==> src/rtl/control_pipe_if.sv <==
// Bundle of ID-stage inputs and per-stage control outputs for control_pipe.
// The master drives the ID instruction fields and pipeline controls; the slave returns the stage bundles.
interface control_pipe_if #(
  parameter int REG_ADDR_W = 5,
  parameter int CNT_W      = 16
);
  logic                  id_valid;
  logic [6:0]            id_opcode;
  logic [REG_ADDR_W-1:0] id_rs1;
  logic [REG_ADDR_W-1:0] id_rs2;
  logic [REG_ADDR_W-1:0] id_rd;
  logic                  stall_ext;
  logic                  flush;

  logic                  hazard_stall;
  logic                  ex_branch;
  logic                  ex_jump;
  logic                  ex_memread;
  logic                  ex_memwrite;
  logic                  ex_alusrc;
  logic                  ex_regwrite;
  logic [1:0]            ex_aluop;
  logic                  ex_asel_pc;
  logic [1:0]            ex_wbsel;
  logic [REG_ADDR_W-1:0] ex_rd;
  logic                  mem_memread;
  logic                  mem_memwrite;
  logic                  mem_regwrite;
  logic [1:0]            mem_wbsel;
  logic [REG_ADDR_W-1:0] mem_rd;
  logic                  wb_regwrite;
  logic [1:0]            wb_wbsel;
  logic [REG_ADDR_W-1:0] wb_rd;
  logic                  illegal_op;
  logic [CNT_W-1:0]      hazard_cnt;

  modport master (
    output id_valid, id_opcode, id_rs1, id_rs2, id_rd, stall_ext, flush,
    input  hazard_stall,
    input  ex_branch, ex_jump, ex_memread, ex_memwrite, ex_alusrc, ex_regwrite,
    input  ex_aluop, ex_asel_pc, ex_wbsel, ex_rd,
    input  mem_memread, mem_memwrite, mem_regwrite, mem_wbsel, mem_rd,
    input  wb_regwrite, wb_wbsel, wb_rd,
    input  illegal_op, hazard_cnt
  );

  modport slave (
    input  id_valid, id_opcode, id_rs1, id_rs2, id_rd, stall_ext, flush,
    output hazard_stall,
    output ex_branch, ex_jump, ex_memread, ex_memwrite, ex_alusrc, ex_regwrite,
    output ex_aluop, ex_asel_pc, ex_wbsel, ex_rd,
    output mem_memread, mem_memwrite, mem_regwrite, mem_wbsel, mem_rd,
    output wb_regwrite, wb_wbsel, wb_rd,
    output illegal_op, hazard_cnt
  );
endinterface

==> src/rtl/control_pipe.sv <==
// Pipelined RV32I main decoder: decodes in ID and carries control through ID/EX, EX/MEM and MEM/WB,
// with load-use stall detection, flush, external freeze, illegal-opcode trap and a saturating stall counter.
module control_pipe #(
  parameter int REG_ADDR_W    = 5,
  parameter bit SUPPORT_JALR  = 1'b1,
  parameter bit SUPPORT_AUIPC = 1'b1,
  parameter int CNT_W         = 16
) (
  input logic        clk,
  input logic        rst_n,
  control_pipe_if.slave bus
);
  localparam logic [6:0] OP_R     = 7'b0110011;
  localparam logic [6:0] OP_I     = 7'b0010011;
  localparam logic [6:0] OP_LOAD  = 7'b0000011;
  localparam logic [6:0] OP_STORE = 7'b0100011;
  localparam logic [6:0] OP_BR    = 7'b1100011;
  localparam logic [6:0] OP_LUI   = 7'b0110111;
  localparam logic [6:0] OP_JAL   = 7'b1101111;
  localparam logic [6:0] OP_JALR  = 7'b1100111;
  localparam logic [6:0] OP_AUIPC = 7'b0010111;

  typedef struct packed {
    logic                  branch;
    logic                  jump;
    logic                  memread;
    logic                  memwrite;
    logic                  alusrc;
    logic                  regwrite;
    logic [1:0]            aluop;
    logic                  asel_pc;
    logic [1:0]            wbsel;
    logic [REG_ADDR_W-1:0] rd;
  } id_ex_t;

  typedef struct packed {
    logic                  memread;
    logic                  memwrite;
    logic                  regwrite;
    logic [1:0]            wbsel;
    logic [REG_ADDR_W-1:0] rd;
  } ex_mem_t;

  typedef struct packed {
    logic                  regwrite;
    logic [1:0]            wbsel;
    logic [REG_ADDR_W-1:0] rd;
  } mem_wb_t;

  id_ex_t           dec;
  id_ex_t           id_ex;
  ex_mem_t          ex_mem;
  mem_wb_t          mem_wb;
  logic             legal;
  logic             rs1_used;
  logic             rs2_used;
  logic             hazard;
  logic             illegal;
  logic [CNT_W-1:0] cnt;

  always_comb begin
    dec      = '0;
    legal    = 1'b1;
    rs1_used = 1'b0;
    rs2_used = 1'b0;
    dec.rd   = bus.id_rd;
    case (bus.id_opcode)
      OP_R: begin
        dec.regwrite = 1'b1;
        dec.aluop    = 2'b10;
        rs1_used     = 1'b1;
        rs2_used     = 1'b1;
      end
      OP_I: begin
        dec.regwrite = 1'b1;
        dec.alusrc   = 1'b1;
        dec.aluop    = 2'b11;
        rs1_used     = 1'b1;
      end
      OP_LOAD: begin
        dec.regwrite = 1'b1;
        dec.memread  = 1'b1;
        dec.alusrc   = 1'b1;
        dec.wbsel    = 2'b01;
        rs1_used     = 1'b1;
      end
      OP_STORE: begin
        dec.memwrite = 1'b1;
        dec.alusrc   = 1'b1;
        rs1_used     = 1'b1;
        rs2_used     = 1'b1;
      end
      OP_BR: begin
        dec.branch = 1'b1;
        dec.aluop  = 2'b01;
        rs1_used   = 1'b1;
        rs2_used   = 1'b1;
      end
      OP_LUI: begin
        dec.regwrite = 1'b1;
        dec.alusrc   = 1'b1;
      end
      OP_JAL: begin
        dec.regwrite = 1'b1;
        dec.jump     = 1'b1;
        dec.wbsel    = 2'b10;
      end
      OP_JALR: begin
        if (SUPPORT_JALR) begin
          dec.regwrite = 1'b1;
          dec.jump     = 1'b1;
          dec.alusrc   = 1'b1;
          dec.wbsel    = 2'b10;
          rs1_used     = 1'b1;
        end else begin
          legal = 1'b0;
        end
      end
      OP_AUIPC: begin
        if (SUPPORT_AUIPC) begin
          dec.regwrite = 1'b1;
          dec.alusrc   = 1'b1;
          dec.asel_pc  = 1'b1;
        end else begin
          legal = 1'b0;
        end
      end
      default: legal = 1'b0;
    endcase
  end

  // A taken branch kills the dependent instruction anyway, so it never needs a stall.
  assign hazard = bus.id_valid & id_ex.memread & (id_ex.rd != '0) &
                  ((rs1_used & (bus.id_rs1 == id_ex.rd)) |
                   (rs2_used & (bus.id_rs2 == id_ex.rd))) & ~bus.flush;

  always_ff @(posedge clk or negedge rst_n) begin
    if (!rst_n) begin
      id_ex  <= '0;
      ex_mem <= '0;
      mem_wb <= '0;
      cnt    <= '0;
    end else if (!bus.stall_ext) begin
      ex_mem.memread  <= id_ex.memread;
      ex_mem.memwrite <= id_ex.memwrite;
      ex_mem.regwrite <= id_ex.regwrite;
      ex_mem.wbsel    <= id_ex.wbsel;
      ex_mem.rd       <= id_ex.rd;
      mem_wb.regwrite <= ex_mem.regwrite;
      mem_wb.wbsel    <= ex_mem.wbsel;
      mem_wb.rd       <= ex_mem.rd;
      if (bus.flush || hazard || !bus.id_valid || !legal)
        id_ex <= '0;
      else
        id_ex <= dec;
      if (hazard && (cnt != {CNT_W{1'b1}}))
        cnt <= cnt + 1'b1;
    end
  end

  always_ff @(posedge clk or negedge rst_n) begin
    if (!rst_n)
      illegal <= 1'b0;
    else if (bus.id_valid && !legal)
      illegal <= 1'b1;
  end

  assign bus.hazard_stall = hazard;
  assign bus.ex_branch    = id_ex.branch;
  assign bus.ex_jump      = id_ex.jump;
  assign bus.ex_memread   = id_ex.memread;
  assign bus.ex_memwrite  = id_ex.memwrite;
  assign bus.ex_alusrc    = id_ex.alusrc;
  assign bus.ex_regwrite  = id_ex.regwrite;
  assign bus.ex_aluop     = id_ex.aluop;
  assign bus.ex_asel_pc   = id_ex.asel_pc;
  assign bus.ex_wbsel     = id_ex.wbsel;
  assign bus.ex_rd        = id_ex.rd;
  assign bus.mem_memread  = ex_mem.memread;
  assign bus.mem_memwrite = ex_mem.memwrite;
  assign bus.mem_regwrite = ex_mem.regwrite;
  assign bus.mem_wbsel    = ex_mem.wbsel;
  assign bus.mem_rd       = ex_mem.rd;
  assign bus.wb_regwrite  = mem_wb.regwrite;
  assign bus.wb_wbsel     = mem_wb.wbsel;
  assign bus.wb_rd        = mem_wb.rd;
  assign bus.illegal_op   = illegal;
  assign bus.hazard_cnt   = cnt;
endmodule

==> src/flat_wrapper.sv <==
// flat-port wrapper written by rule: the top's interface ports become plain ports
module control_pipe_flat 
#(
  parameter int REG_ADDR_W    = 5,
  parameter bit SUPPORT_JALR  = 1'b1,
  parameter bit SUPPORT_AUIPC = 1'b1,
  parameter int CNT_W         = 16
)
  (clk, rst_n, bus_id_valid, bus_id_opcode, bus_id_rs1, bus_id_rs2, bus_id_rd, bus_stall_ext, bus_flush, bus_hazard_stall, bus_ex_branch, bus_ex_jump, bus_ex_memread, bus_ex_memwrite, bus_ex_alusrc, bus_ex_regwrite, bus_ex_aluop, bus_ex_asel_pc, bus_ex_wbsel, bus_ex_rd, bus_mem_memread, bus_mem_memwrite, bus_mem_regwrite, bus_mem_wbsel, bus_mem_rd, bus_wb_regwrite, bus_wb_wbsel, bus_wb_rd, bus_illegal_op, bus_hazard_cnt);
  control_pipe_if #(.REG_ADDR_W(REG_ADDR_W), .CNT_W(CNT_W)) bus_i ();
  input logic clk;
  input logic rst_n;
  input wire logic [$bits(bus_i.id_valid)-1:0] bus_id_valid;
  input wire logic [$bits(bus_i.id_opcode)-1:0] bus_id_opcode;
  input wire logic [$bits(bus_i.id_rs1)-1:0] bus_id_rs1;
  input wire logic [$bits(bus_i.id_rs2)-1:0] bus_id_rs2;
  input wire logic [$bits(bus_i.id_rd)-1:0] bus_id_rd;
  input wire logic [$bits(bus_i.stall_ext)-1:0] bus_stall_ext;
  input wire logic [$bits(bus_i.flush)-1:0] bus_flush;
  output wire logic [$bits(bus_i.hazard_stall)-1:0] bus_hazard_stall;
  output wire logic [$bits(bus_i.ex_branch)-1:0] bus_ex_branch;
  output wire logic [$bits(bus_i.ex_jump)-1:0] bus_ex_jump;
  output wire logic [$bits(bus_i.ex_memread)-1:0] bus_ex_memread;
  output wire logic [$bits(bus_i.ex_memwrite)-1:0] bus_ex_memwrite;
  output wire logic [$bits(bus_i.ex_alusrc)-1:0] bus_ex_alusrc;
  output wire logic [$bits(bus_i.ex_regwrite)-1:0] bus_ex_regwrite;
  output wire logic [$bits(bus_i.ex_aluop)-1:0] bus_ex_aluop;
  output wire logic [$bits(bus_i.ex_asel_pc)-1:0] bus_ex_asel_pc;
  output wire logic [$bits(bus_i.ex_wbsel)-1:0] bus_ex_wbsel;
  output wire logic [$bits(bus_i.ex_rd)-1:0] bus_ex_rd;
  output wire logic [$bits(bus_i.mem_memread)-1:0] bus_mem_memread;
  output wire logic [$bits(bus_i.mem_memwrite)-1:0] bus_mem_memwrite;
  output wire logic [$bits(bus_i.mem_regwrite)-1:0] bus_mem_regwrite;
  output wire logic [$bits(bus_i.mem_wbsel)-1:0] bus_mem_wbsel;
  output wire logic [$bits(bus_i.mem_rd)-1:0] bus_mem_rd;
  output wire logic [$bits(bus_i.wb_regwrite)-1:0] bus_wb_regwrite;
  output wire logic [$bits(bus_i.wb_wbsel)-1:0] bus_wb_wbsel;
  output wire logic [$bits(bus_i.wb_rd)-1:0] bus_wb_rd;
  output wire logic [$bits(bus_i.illegal_op)-1:0] bus_illegal_op;
  output wire logic [$bits(bus_i.hazard_cnt)-1:0] bus_hazard_cnt;
  assign bus_i.id_valid = bus_id_valid;
  assign bus_i.id_opcode = bus_id_opcode;
  assign bus_i.id_rs1 = bus_id_rs1;
  assign bus_i.id_rs2 = bus_id_rs2;
  assign bus_i.id_rd = bus_id_rd;
  assign bus_i.stall_ext = bus_stall_ext;
  assign bus_i.flush = bus_flush;
  assign bus_hazard_stall = bus_i.hazard_stall;
  assign bus_ex_branch = bus_i.ex_branch;
  assign bus_ex_jump = bus_i.ex_jump;
  assign bus_ex_memread = bus_i.ex_memread;
  assign bus_ex_memwrite = bus_i.ex_memwrite;
  assign bus_ex_alusrc = bus_i.ex_alusrc;
  assign bus_ex_regwrite = bus_i.ex_regwrite;
  assign bus_ex_aluop = bus_i.ex_aluop;
  assign bus_ex_asel_pc = bus_i.ex_asel_pc;
  assign bus_ex_wbsel = bus_i.ex_wbsel;
  assign bus_ex_rd = bus_i.ex_rd;
  assign bus_mem_memread = bus_i.mem_memread;
  assign bus_mem_memwrite = bus_i.mem_memwrite;
  assign bus_mem_regwrite = bus_i.mem_regwrite;
  assign bus_mem_wbsel = bus_i.mem_wbsel;
  assign bus_mem_rd = bus_i.mem_rd;
  assign bus_wb_regwrite = bus_i.wb_regwrite;
  assign bus_wb_wbsel = bus_i.wb_wbsel;
  assign bus_wb_rd = bus_i.wb_rd;
  assign bus_illegal_op = bus_i.illegal_op;
  assign bus_hazard_cnt = bus_i.hazard_cnt;
  control_pipe #(.REG_ADDR_W(REG_ADDR_W), .SUPPORT_JALR(SUPPORT_JALR), .SUPPORT_AUIPC(SUPPORT_AUIPC), .CNT_W(CNT_W)) u_core (.clk(clk), .rst_n(rst_n), .bus(bus_i));
endmodule
==> config.mk <==
export PLATFORM = asap7
export DESIGN_NAME = control_pipe_flat
export DESIGN_NICKNAME = d
export VERILOG_FILES = /design/src/rtl/control_pipe_if.sv /design/src/rtl/control_pipe.sv /design/src/flat_wrapper.sv
export SDC_FILE = /design/constraint.sdc
export NUM_CORES = 1
export LEC_CHECK = 0
export BUFFER_PORTS_ARGS = -buffer_cell BUFx2_ASAP7_75t_R
export CAP_MARGIN = 10
export CORE_MARGIN = 1
export CORE_UTILIZATION = 25
export CORNER = BC
export DETAILED_ROUTE_END_ITERATION = 16
export GPL_ROUTABILITY_DRIVEN = 0
export HOLD_SLACK_MARGIN = 12.0
export PLACE_DENSITY = 0.43
export RECOVER_POWER = 25
export SETUP_SLACK_MARGIN = 50.0
export SLEW_MARGIN = 0
export SYNTH_ARGS = -nofsm -noshare
export SYNTH_HDL_FRONTEND = slang
export SYNTH_SLANG_ARGS = --single-unit
==> constraint.sdc <==
# times in ps, capacitances in fF
create_clock -name clk -period 230 [get_ports clk]
set_input_delay 46 -clock clk [delete_from_list [all_inputs] [get_ports clk]]
set_output_delay 46 -clock clk [all_outputs]
set_load 1 [all_outputs]
==> asap7_excerpts/config.mk <==
# Excerpt of asap7/config.mk
# The design's config.mk overrides what is set with ?=.
export DONT_USE_CELLS          = *x1p*_ASAP7* *xp*_ASAP7*
export DONT_USE_CELLS          += SDF* ICG*
export MIN_ROUTING_LAYER       ?= M2
export MIN_CLK_ROUTING_LAYER   ?= M4
export MAX_ROUTING_LAYER       ?= M7
==> asap7_excerpts/tech.lef <==
# Excerpt of asap7/lef/asap7_tech_1x_201209.lef
LAYER M1
  TYPE ROUTING ;
  DIRECTION VERTICAL ;
  PITCH 0.036 ;
  WIDTH 0.018 ;
END M1
LAYER M2
  TYPE ROUTING ;
  DIRECTION HORIZONTAL ;
  WIDTH 0.018 ;
  PITCH 0.045 0.036 ;
END M2
LAYER M3
  TYPE ROUTING ;
  DIRECTION VERTICAL ;
  PITCH 0.036 ;
  WIDTH 0.018 ;
END M3
LAYER M4
  TYPE ROUTING ;
  DIRECTION HORIZONTAL ;
  PITCH 0.048 ;
  WIDTH 0.024 ;
END M4
LAYER M5
  TYPE ROUTING ;
  DIRECTION VERTICAL ;
  PITCH 0.048 ;
  WIDTH 0.024 ;
END M5
LAYER M6
  TYPE ROUTING ;
  DIRECTION HORIZONTAL ;
  PITCH 0.064 ;
  WIDTH 0.032 ;
END M6
LAYER M7
  TYPE ROUTING ;
  DIRECTION VERTICAL ;
  PITCH 0.064 ;
  WIDTH 0.032 ;
  TYPE ROUTING ;
  DIRECTION VERTICAL ;
END M7
# Excerpt of asap7/lef/asap7sc7p5t_28_R_1x_220121a.lef
SITE asap7sc7p5t
  CLASS CORE ;
  SIZE 0.054 BY 0.270 ;
END asap7sc7p5t
==> asap7_excerpts/setRC.tcl <==
# Excerpt of asap7/setRC.tcl
# kohm/um and fF/um, for estimates until the routed wires are extracted.
set_layer_rc -layer M2 -resistance 4.62311E-02 -capacitance 1.84542E-01
set_layer_rc -layer M3 -resistance 3.63251E-02 -capacitance 1.53955E-01
set_layer_rc -layer M4 -resistance 2.03083E-02 -capacitance 1.89434E-01
set_layer_rc -layer M5 -resistance 1.93005E-02 -capacitance 1.71593E-01
set_layer_rc -layer M6 -resistance 1.18619E-02 -capacitance 1.76146E-01
set_layer_rc -layer M7 -resistance 1.25311E-02 -capacitance 1.47030E-01
set_wire_rc -signal -resistance 3.23151E-02 -capacitance 1.73323E-01
set_wire_rc -clock -resistance 5.13971E-02 -capacitance 1.44549E-01
==> asap7_excerpts/cells.lib <==
/* Excerpt of the cell library that the flow read, with its values unchanged. Cells: for some kinds
   of gate, the type with the most total area after synthesis. Some cells of the worst setup path
   after synthesis are included. Delay tables are given for some arcs of that path. Further tables
   are examples, with their first few index points only. All files have the units and conditions of
   the first. Other cells, attributes and tables are omitted. */
/* asap7/lib/NLDM/asap7sc7p5t_INVBUF_RVT_FF_nldm_220122.lib.gz */
library (asap7sc7p5t_INVBUF_RVT_FF_nldm_211120) {
  delay_model : table_lookup;
  capacitive_load_unit (1,ff);
  leakage_power_unit : "1pW";
  time_unit : "1ps";
  voltage_unit : "1V";
  nom_temperature : 0;
  nom_voltage : 0.77;
  operating_conditions (PVT_0P77V_0C) {
    process : 1;
    temperature : 0;
    voltage : 0.77;
  }
  lu_table_template (delay_template_7x7_x1) {
    variable_1 : input_net_transition;
    variable_2 : total_output_net_capacitance;
  }
  cell (BUFx6f_ASAP7_75t_R) {
    area : 0.1458;
    pin (Y) {
      direction : output;
      function : "A";
      timing () {
        related_pin : "A";
        timing_sense : positive_unate;
        timing_type : combinational;
        cell_rise (delay_template_7x7_x1) {
          index_1 ("5, 10, 20, 40, 80, 160, 320");
          index_2 ("2.88, 5.76, 11.52, 23.04, 46.08, 92.16, 184.32");
          values ( \
            "11.1796, 12.8783, 15.8158, 21.211, 31.6714, 52.4367, 93.878", \
            "12.7552, 14.4453, 17.3573, 22.7503, 33.1754, 54.0266, 95.4381", \
            "15.2904, 17.0001, 19.9247, 25.3504, 35.7968, 56.5456, 97.9057", \
            "18.7636, 20.5212, 23.5191, 28.9429, 39.4394, 60.216, 101.649", \
            "23.2679, 25.1298, 28.2278, 33.6601, 44.03, 64.9119, 106.453", \
            "28.7549, 30.8306, 34.1025, 39.6278, 50.11, 70.8639, 112.367", \
            "34.8474, 37.2272, 40.9109, 46.8083, 57.3144, 77.7961, 119.399" \
          );
        }
      }
    }
    pin (A) {
      direction : input;
      capacitance : 1.33316;
    }
  }
  cell (INVx1_ASAP7_75t_R) {
    area : 0.04374;
    leakage_power () {
      value : 32.6162;
    }
    pin (Y) {
      direction : output;
      function : "!A";
    }
    pin (A) {
      direction : input;
      capacitance : 0.683716;
    }
  }
}
/* asap7/lib/NLDM/asap7sc7p5t_OA_RVT_FF_nldm_211120.lib.gz */
library (asap7sc7p5t_OA_RVT_FF_nldm_211120) {
  cell (OA21x2_ASAP7_75t_R) {
    area : 0.10206;
    leakage_power () {
      value : 118.393;
    }
    pin (Y) {
      direction : output;
      function : "(A1 * B) + (A2 * B)";
    }
    pin (A1) {
      direction : input;
      capacitance : 0.618357;
    }
    pin (A2) {
      direction : input;
      capacitance : 0.64849;
    }
    pin (B) {
      direction : input;
      capacitance : 0.636321;
    }
  }
}
/* asap7/lib/NLDM/asap7sc7p5t_SIMPLE_RVT_FF_nldm_211120.lib.gz */
library (asap7sc7p5t_SIMPLE_RVT_FF_nldm_250407) {
  lu_table_template (delay_template_7x7) {
    variable_1 : input_net_transition;
    variable_2 : total_output_net_capacitance;
  }
  cell (NAND2x1_ASAP7_75t_R) {
    area : 0.08748;
    cell_leakage_power : 73.0228;
    leakage_power () {
      value : 73.0228;
    }
    pin (Y) {
      direction : output;
      function : "(!A) + (!B)";
    }
    pin (A) {
      direction : input;
      capacitance : 1.07898;
    }
    pin (B) {
      direction : input;
      capacitance : 1.08055;
    }
  }
  cell (OR4x1_ASAP7_75t_R) {
    area : 0.10206;
    pin (Y) {
      direction : output;
      function : "(A) + (B) + (C) + (D)";
      timing () {
        related_pin : "B";
        timing_sense : positive_unate;
        timing_type : combinational;
        cell_fall (delay_template_7x7) {
          index_1 ("5, 10, 20, 40, 80, 160, 320");
          index_2 ("0.72, 1.44, 2.88, 5.76, 11.52, 23.04, 46.08");
          values ( \
            "23.7375, 26.6206, 31.3224, 39.2383, 53.3601, 80.29, 133.599", \
            "24.6858, 27.5613, 32.2623, 40.1823, 54.3012, 81.2437, 134.549", \
            "26.8262, 29.6945, 34.3977, 42.3257, 56.4516, 83.3903, 136.705", \
            "30.6761, 33.656, 38.4304, 46.4657, 60.6175, 87.5741, 140.866", \
            "36.7553, 39.7957, 44.6894, 52.8877, 67.3359, 94.4555, 147.783", \
            "47.0093, 50.2154, 55.2873, 63.6032, 78.1147, 105.36, 159.013", \
            "63.9752, 67.4709, 72.9623, 81.5975, 96.3486, 123.581, 177.147" \
          );
        }
      }
    }
    pin (A) {
      direction : input;
      capacitance : 0.65693;
    }
    pin (B) {
      direction : input;
      capacitance : 0.613645;
    }
    pin (C) {
      direction : input;
      capacitance : 0.612334;
    }
    pin (D) {
      direction : input;
      capacitance : 0.630443;
    }
  }
  cell (XNOR2x1_ASAP7_75t_R) {
    area : 0.17496;
    cell_leakage_power : 147.466;
    leakage_power () {
      value : 147.466;
    }
    pin (Y) {
      direction : output;
      function : "(A * B) + (!A * !B)";
    }
    pin (A) {
      direction : input;
      capacitance : 1.68122;
    }
    pin (B) {
      direction : input;
      capacitance : 1.69924;
    }
  }
}
/* asap7/lib/NLDM/asap7sc7p5t_SEQ_RVT_FF_nldm_220123.lib */
library (asap7sc7p5t_SEQ_RVT_FF_nldm_220123) {
  lu_table_template (delay_template_7x7) {
    variable_1 : input_net_transition;
    variable_2 : total_output_net_capacitance;
  }
  power_lut_template (passive_power_template_7x1) {
    variable_1 : input_transition_time;
  }
  cell (DFFASRHQNx1_ASAP7_75t_R) {
    area : 0.37908;
    leakage_power () {
      value : 190.671;
    }
    pin (QN) {
      direction : output;
      function : "IQN";
      timing () {
        related_pin : "CLK";
        timing_sense : non_unate;
        timing_type : rising_edge;
        cell_fall (delay_template_7x7) {
          index_1 ("5, 10, 20, 40, 80, 160, 320");
          index_2 ("0.72, 1.44, 2.88, 5.76, 11.52, 23.04, 46.08");
          values ( \
            "36.5224, 40.4407, 46.7566, 56.3899, 71.9257, 99.6584, 153.253", \
            "38.0546, 41.9779, 48.2945, 57.9249, 73.4601, 101.169, 154.744", \
            "40.8568, 44.7739, 51.0991, 60.73, 76.2625, 103.966, 157.508", \
            "45.0069, 48.9207, 55.2367, 64.8754, 80.4174, 108.155, 161.747", \
            "50.5199, 54.4289, 60.7485, 70.3828, 85.9414, 113.695, 167.257", \
            "57.7569, 61.6462, 67.9493, 77.5765, 93.1119, 120.851, 174.49", \
            "66.8251, 70.6945, 76.9778, 86.5942, 102.135, 129.85, 183.41" \
          );
        }
      }
    }
    pin (CLK) {
      direction : input;
      capacitance : 0.503152;
      internal_power () {
        when : "(!D * !RESETN * !SETN * !QN)";
        rise_power (passive_power_template_7x1) {
          index_1 ("5, 10");
          values ( \
            "0.3345, 0.32966" \
          );
        }
      }
    }
    pin (D) {
      direction : input;
      capacitance : 0.623429;
    }
    pin (RESETN) {
      direction : input;
      capacitance : 0.802909;
    }
    pin (SETN) {
      direction : input;
      capacitance : 1.16446;
    }
    ff (IQN,IQNN) {
      clear : "!SETN";
      clocked_on : "CLK";
      next_state : "!D";
      preset : "!RESETN";
    }
  }
}
# Use of the excerpt's cells after synthesis
synth_cell_usage:
  columns: ["lib_cell", "count", "area_um2"]
  rows:
  - ["DFFASRHQNx1", 48, 18.196]
  - ["XNOR2x1", 19, 3.324]
  - ["INVx1", 57, 2.493]
  - ["OA21x2", 19, 1.939]
  - ["NAND2x1", 19, 1.662]
  - ["OR4x1", 12, 1.225]
  - ["BUFx6f", 2, 0.292]
  - ["types not in the excerpt (19)", 81, 8.733]
  - ["all cells", 257, 37.864]

# Slew, load and delay along the worst setup path after synthesis
# OpenSTA, ideal clock, no wires.
synth_path_start:
  kind: "register to register"
  launch_clk_at_ps: 0.0
synth_arcs:
  columns: ["lib_cell", "pins", "edge_in_out", "in_slew_ps", "fanout", "load_cap_fF", "arc_delay_ps", "out_arrival_ps"]
  rows:
  - ["DFFASRHQNx1", "CLK -> QN", "rise -> fall", 0.0, 5, 3.21, 46.3, 46.3]
  - ["OR4x1", "A -> Y", "fall -> fall", 28.4, 6, 3.60, 37.1, 83.5]
  - ["OR4x1", "B -> Y", "fall -> fall", 24.3, 3, 2.48, 34.0, 117.4]
  - ["OAI21x1", "A1 -> Y", "fall -> rise", 18.9, 6, 4.07, 20.7, 138.1]
  - ["BUFx6f", "A -> Y", "rise -> rise", 30.6, 10, 6.06, 19.0, 157.1]
  - ["OR5x1", "E -> Y", "rise -> rise", 10.1, 1, 1.68, 19.3, 176.4]
  - ["XNOR2x1", "B -> Y", "rise -> rise", 13.7, 1, 0.62, 15.7, 192.1]
synth_path_end:
  arrival_ps: 192.1
  required_ps: 214.8
  path_slack_ps: 22.7

==> results.md <==
- Status: finished, violations left
- Failing checks: negative setup slack
- Busiest grt layer: M2
- GR Layer Usage M4: 1.93%
- Synthesis Warnings: 1
- DRC violations left: 0
- Drt first pass iters: 4
- Worst reg-to-reg path cell count: 12
- Pins Over Slew Limit: 0
- Clk buf depth: 2
- Total power: 519 µW
- First-pass GRT wire length: 1390 µm
- ANT cells: 0
- PD cells: 9960 nW/µm²
- Global Route M2 Usage: 12.3%
- Worst setup endpoint: bus_hazard_stall
- #FFs+latches synth: 48
- Die area: 205 µm²
- Yosys cell types: 26
- Total grt overflow: 0
- Reg-to-reg critical path endpoint: u_core.bus.ex_alusrc$_DFFE_PN0N_
- Critical Path Start Type: flip-flop
- Total CTS buffers: 5
- RSZ-0062 raised after global routing: yes
- Final Setup Violations: 7
- Reg2Reg Setup Slack: -28 ps
- Top-count cell post-synth: INVx1
- Leading cell types by total area after synthesis: DFFASRHQNx1 48%, XNOR2x1 8.8%, INVx1 6.6%, OA21x2 5.1%, NAND2x1 4.4%
- Fraction of layout cells with a size suffix above 1: 41.3%
- Clock latency on the worst-skew pair: 45 ps
- GR Util M3: 9.94%
- CTS tree: done
- Remaining antenna violation count: 0
- Vias in the first global route: 2737
- Leakage: 0.0292 µW
- Final WS setup: -29.9 ps
- WL M4: 61 µm
- Routed via count: 2890
- Crit path required time: 184 ps
- Kind of critical path: reg -> out
- DR WL M3: 420 µm
- M2 WL: 370 µm
- Clk slew on worst S/H paths: 21 ps
- Syn Inst Count: 257
- Largest net degree at the start of global routing: 50
- VDD IR max: 3.04 mV
- Final period util: 113%
- Post-route minimum period: 260 ps
- CP arrival: 214 ps
- Fin. Hold Viols: 0
- Area growth syn-to-layout: 37.6%
- Post-route cell area: 52.1 µm²
- Max transition margin: 56.9%
- Io pins: 79
- CP Max Fanout: 4
- GRT Total Usage: 5.40%
- Nets: 438
- Register area share after synthesis: 48.1%
- Die height: 14.3 µm
- Die X: 14.3 µm
- Max Fclk: 3850 MHz
- Drt total wl: 903 µm
- Core area: 149 µm²
- Placed instance area: 48.2 µm²
- Async S/R FF share, synth: 100%
- Max Cap Viol: 0
- Clock Skews: 2.86 ps
- Most frequent cells after synthesis: 57 x INVx1, 48 x DFFASRHQNx1, 19 x NAND2x1, 19 x OA21x2, 19 x XNOR2x1
- Root Buffer: BUFx4
- Row cnt: 45
- Synth area leader: DFFASRHQNx1
- Sink Count: 48
- Post-Syn Area: 37.9 µm²
- Measured slew at the worst slew-check pin: 138 ps
- Crit. Startpoint: u_core.bus.ex_rd[2]$_DFFE_PN0N_
- Post-synth top area share: 48.1%
- WL/cell: 1.80 µm
- Post-DP HPWL: 655 µm
- Initial core utilization: 25.4%
- Htree depth: 2
- Worst hold path type: in -> async
- Main synth FF type: DFFASRHQNx1
- I/O Buffers: 78
- Endpoint class of the critical path: output port
- Avg Vias per Cell: 5.76
- Setup slack after placement: 8.85 ps
- Synthesized area per cell: 0.147 µm²
- Worst R2R Start: u_core.bus.ex_rd[2]$_DFFE_PN0N_
- 1st-iter DRT viols: 43
- # fillers: 767
==> state kept, by name (all words and copies together) (netlist names) <==
register,flops
u_core.bus.ex_aluop,2
u_core.bus.hazard_cnt,16
u_core.bus.ex_memwrite,1
u_core.bus.mem_memwrite,1
u_core.bus.wb_regwrite,1
u_core.bus.ex_rd,5
u_core.bus.ex_regwrite,1
u_core.bus.mem_wbsel,2
u_core.bus.ex_wbsel,2
u_core.bus.mem_rd,5
u_core.bus.ex_alusrc,1
u_core.bus.mem_regwrite,1
u_core.bus.ex_branch,1
u_core.bus.ex_asel_pc,1
u_core.bus.illegal_op,1
u_core.bus.wb_wbsel,2
u_core.bus.wb_rd,5
==> report_power, final <==
| group | internal (µW) | leakage, µW | switching, µW | total, µW |
|---|---|---|---|---|
| clock | 86.9 | 0.000723 | 113 | 200 |
| combinational | 48.3 | 0.0234 | 52.1 | 100 |
| sequential | 211 | 0.00512 | 7.54 | 219 |
==> layout make-up <==
type | instances | area (µm²) | share of cell area [%]
tie cells | 48 | 2.10 | 4.03
repair buffers | 113 | 9.54 | 18.3
inverters | 58 | 2.71 | 5.21
clock inverters | 2 | 0.160 | 0.308
clock buffers | 6 | 0.744 | 1.43
flip-flops and latches | 48 | 18.2 | 34.9
well taps | 90 | 2.62 | 5.04
multi-input cells | 137 | 16.0 | 30.8
==> critical path: stages, from the launching register on <==
cell,delay (ps)
DFFASRHQNx1,57
XNOR2x1,21
OR5x1,33
OA21x2,21
OR2x6,20
INVx2,5
BUFx3,11
==> through the flow <==
stage	std cells	hold WS, ps	setup TNS, ps	util (%)
after floorplan	304	29.1	0	-
after global placement	469	37.6	0	32.3
after detailed placement	469	37.2	0	32.3
after CTS	498	16.7	-103	34.6
after global routing	502	16.9	-226	35.0
final	502	15.5	-133	35.0
==> worst min-delay path by stage <==
stage / startpoint / end / slack [ps] / cells past startpoint
2_1_floorplan: rst_n / u_core.bus.ex_aluop[0]$_DFFE_PN0N_ / 29 / 0
3_3_place_gp: u_core.bus.illegal_op$_DFFE_PN0P_ / u_core.bus.illegal_op$_DFFE_PN0P_ / 38 / 1
3_5_place_dp: u_core.bus.illegal_op$_DFFE_PN0P_ / u_core.bus.illegal_op$_DFFE_PN0P_ / 37 / 1
4_1_cts: rst_n / u_core.bus.hazard_cnt[1]$_DFFE_PN0P_ / 17 / 1
5_1_grt: rst_n / u_core.bus.hazard_cnt[10]$_DFFE_PN0P_ / 17 / 1
6_report: rst_n / u_core.bus.hazard_cnt[10]$_DFFE_PN0P_ / 16 / 1
==> logic make-up (layout without fill, tap and decap cells) <==
logic type | count (synthesis) | after routing | synth area share (%)
buffers and inverters | 71 | 179 | 9.74
AO/OA/AOI/OAI | 44 | 44 | 13.5
other | 1 | 48 | 0.116
XOR/XNOR | 25 | 25 | 11.3
AND/OR/NAND/NOR | 68 | 68 | 17.3
flip-flops | 48 | 48 | 48.1
==> metal layers <==
| metal | share of wire, % | up-vias |
|---|---|---|
| M6 | 0 | 0 |
| M1 | - | 1082 |
| M5 | 5.5 | 0 |
| M4 | 6.8 | 56 |
| M3 | 47 | 159 |
| M2 | 41 | 1593 |
| M7 | 0 | - |
==> what timing repair did <==
action,4_1_cts,5_1_grt
pin swaps,17,7
endpoints found under the setup margin,39,39
gates cloned,1,0
resized for setup,19,9
setup buffers,15,4
endpoints found under the hold margin,5,0
hold buffers,5,0
==> layout by cell type, fill, tap and decap left out, drive strengths merged <==
master,n
DFFASRHQN,48
NAND2,19
OA221,1
XNOR2,25
OR3,10
INV,60
OR5,10
AND5,3
OA211,3
BUF,119
AO21,2
AO22,6
AO32,10
OA21,19
OR2,4
AO211,1
AND2,4
AND3,5
OR4,13
OAI21,2
TIEHI,48
Power figures use the tool's default switching activity.
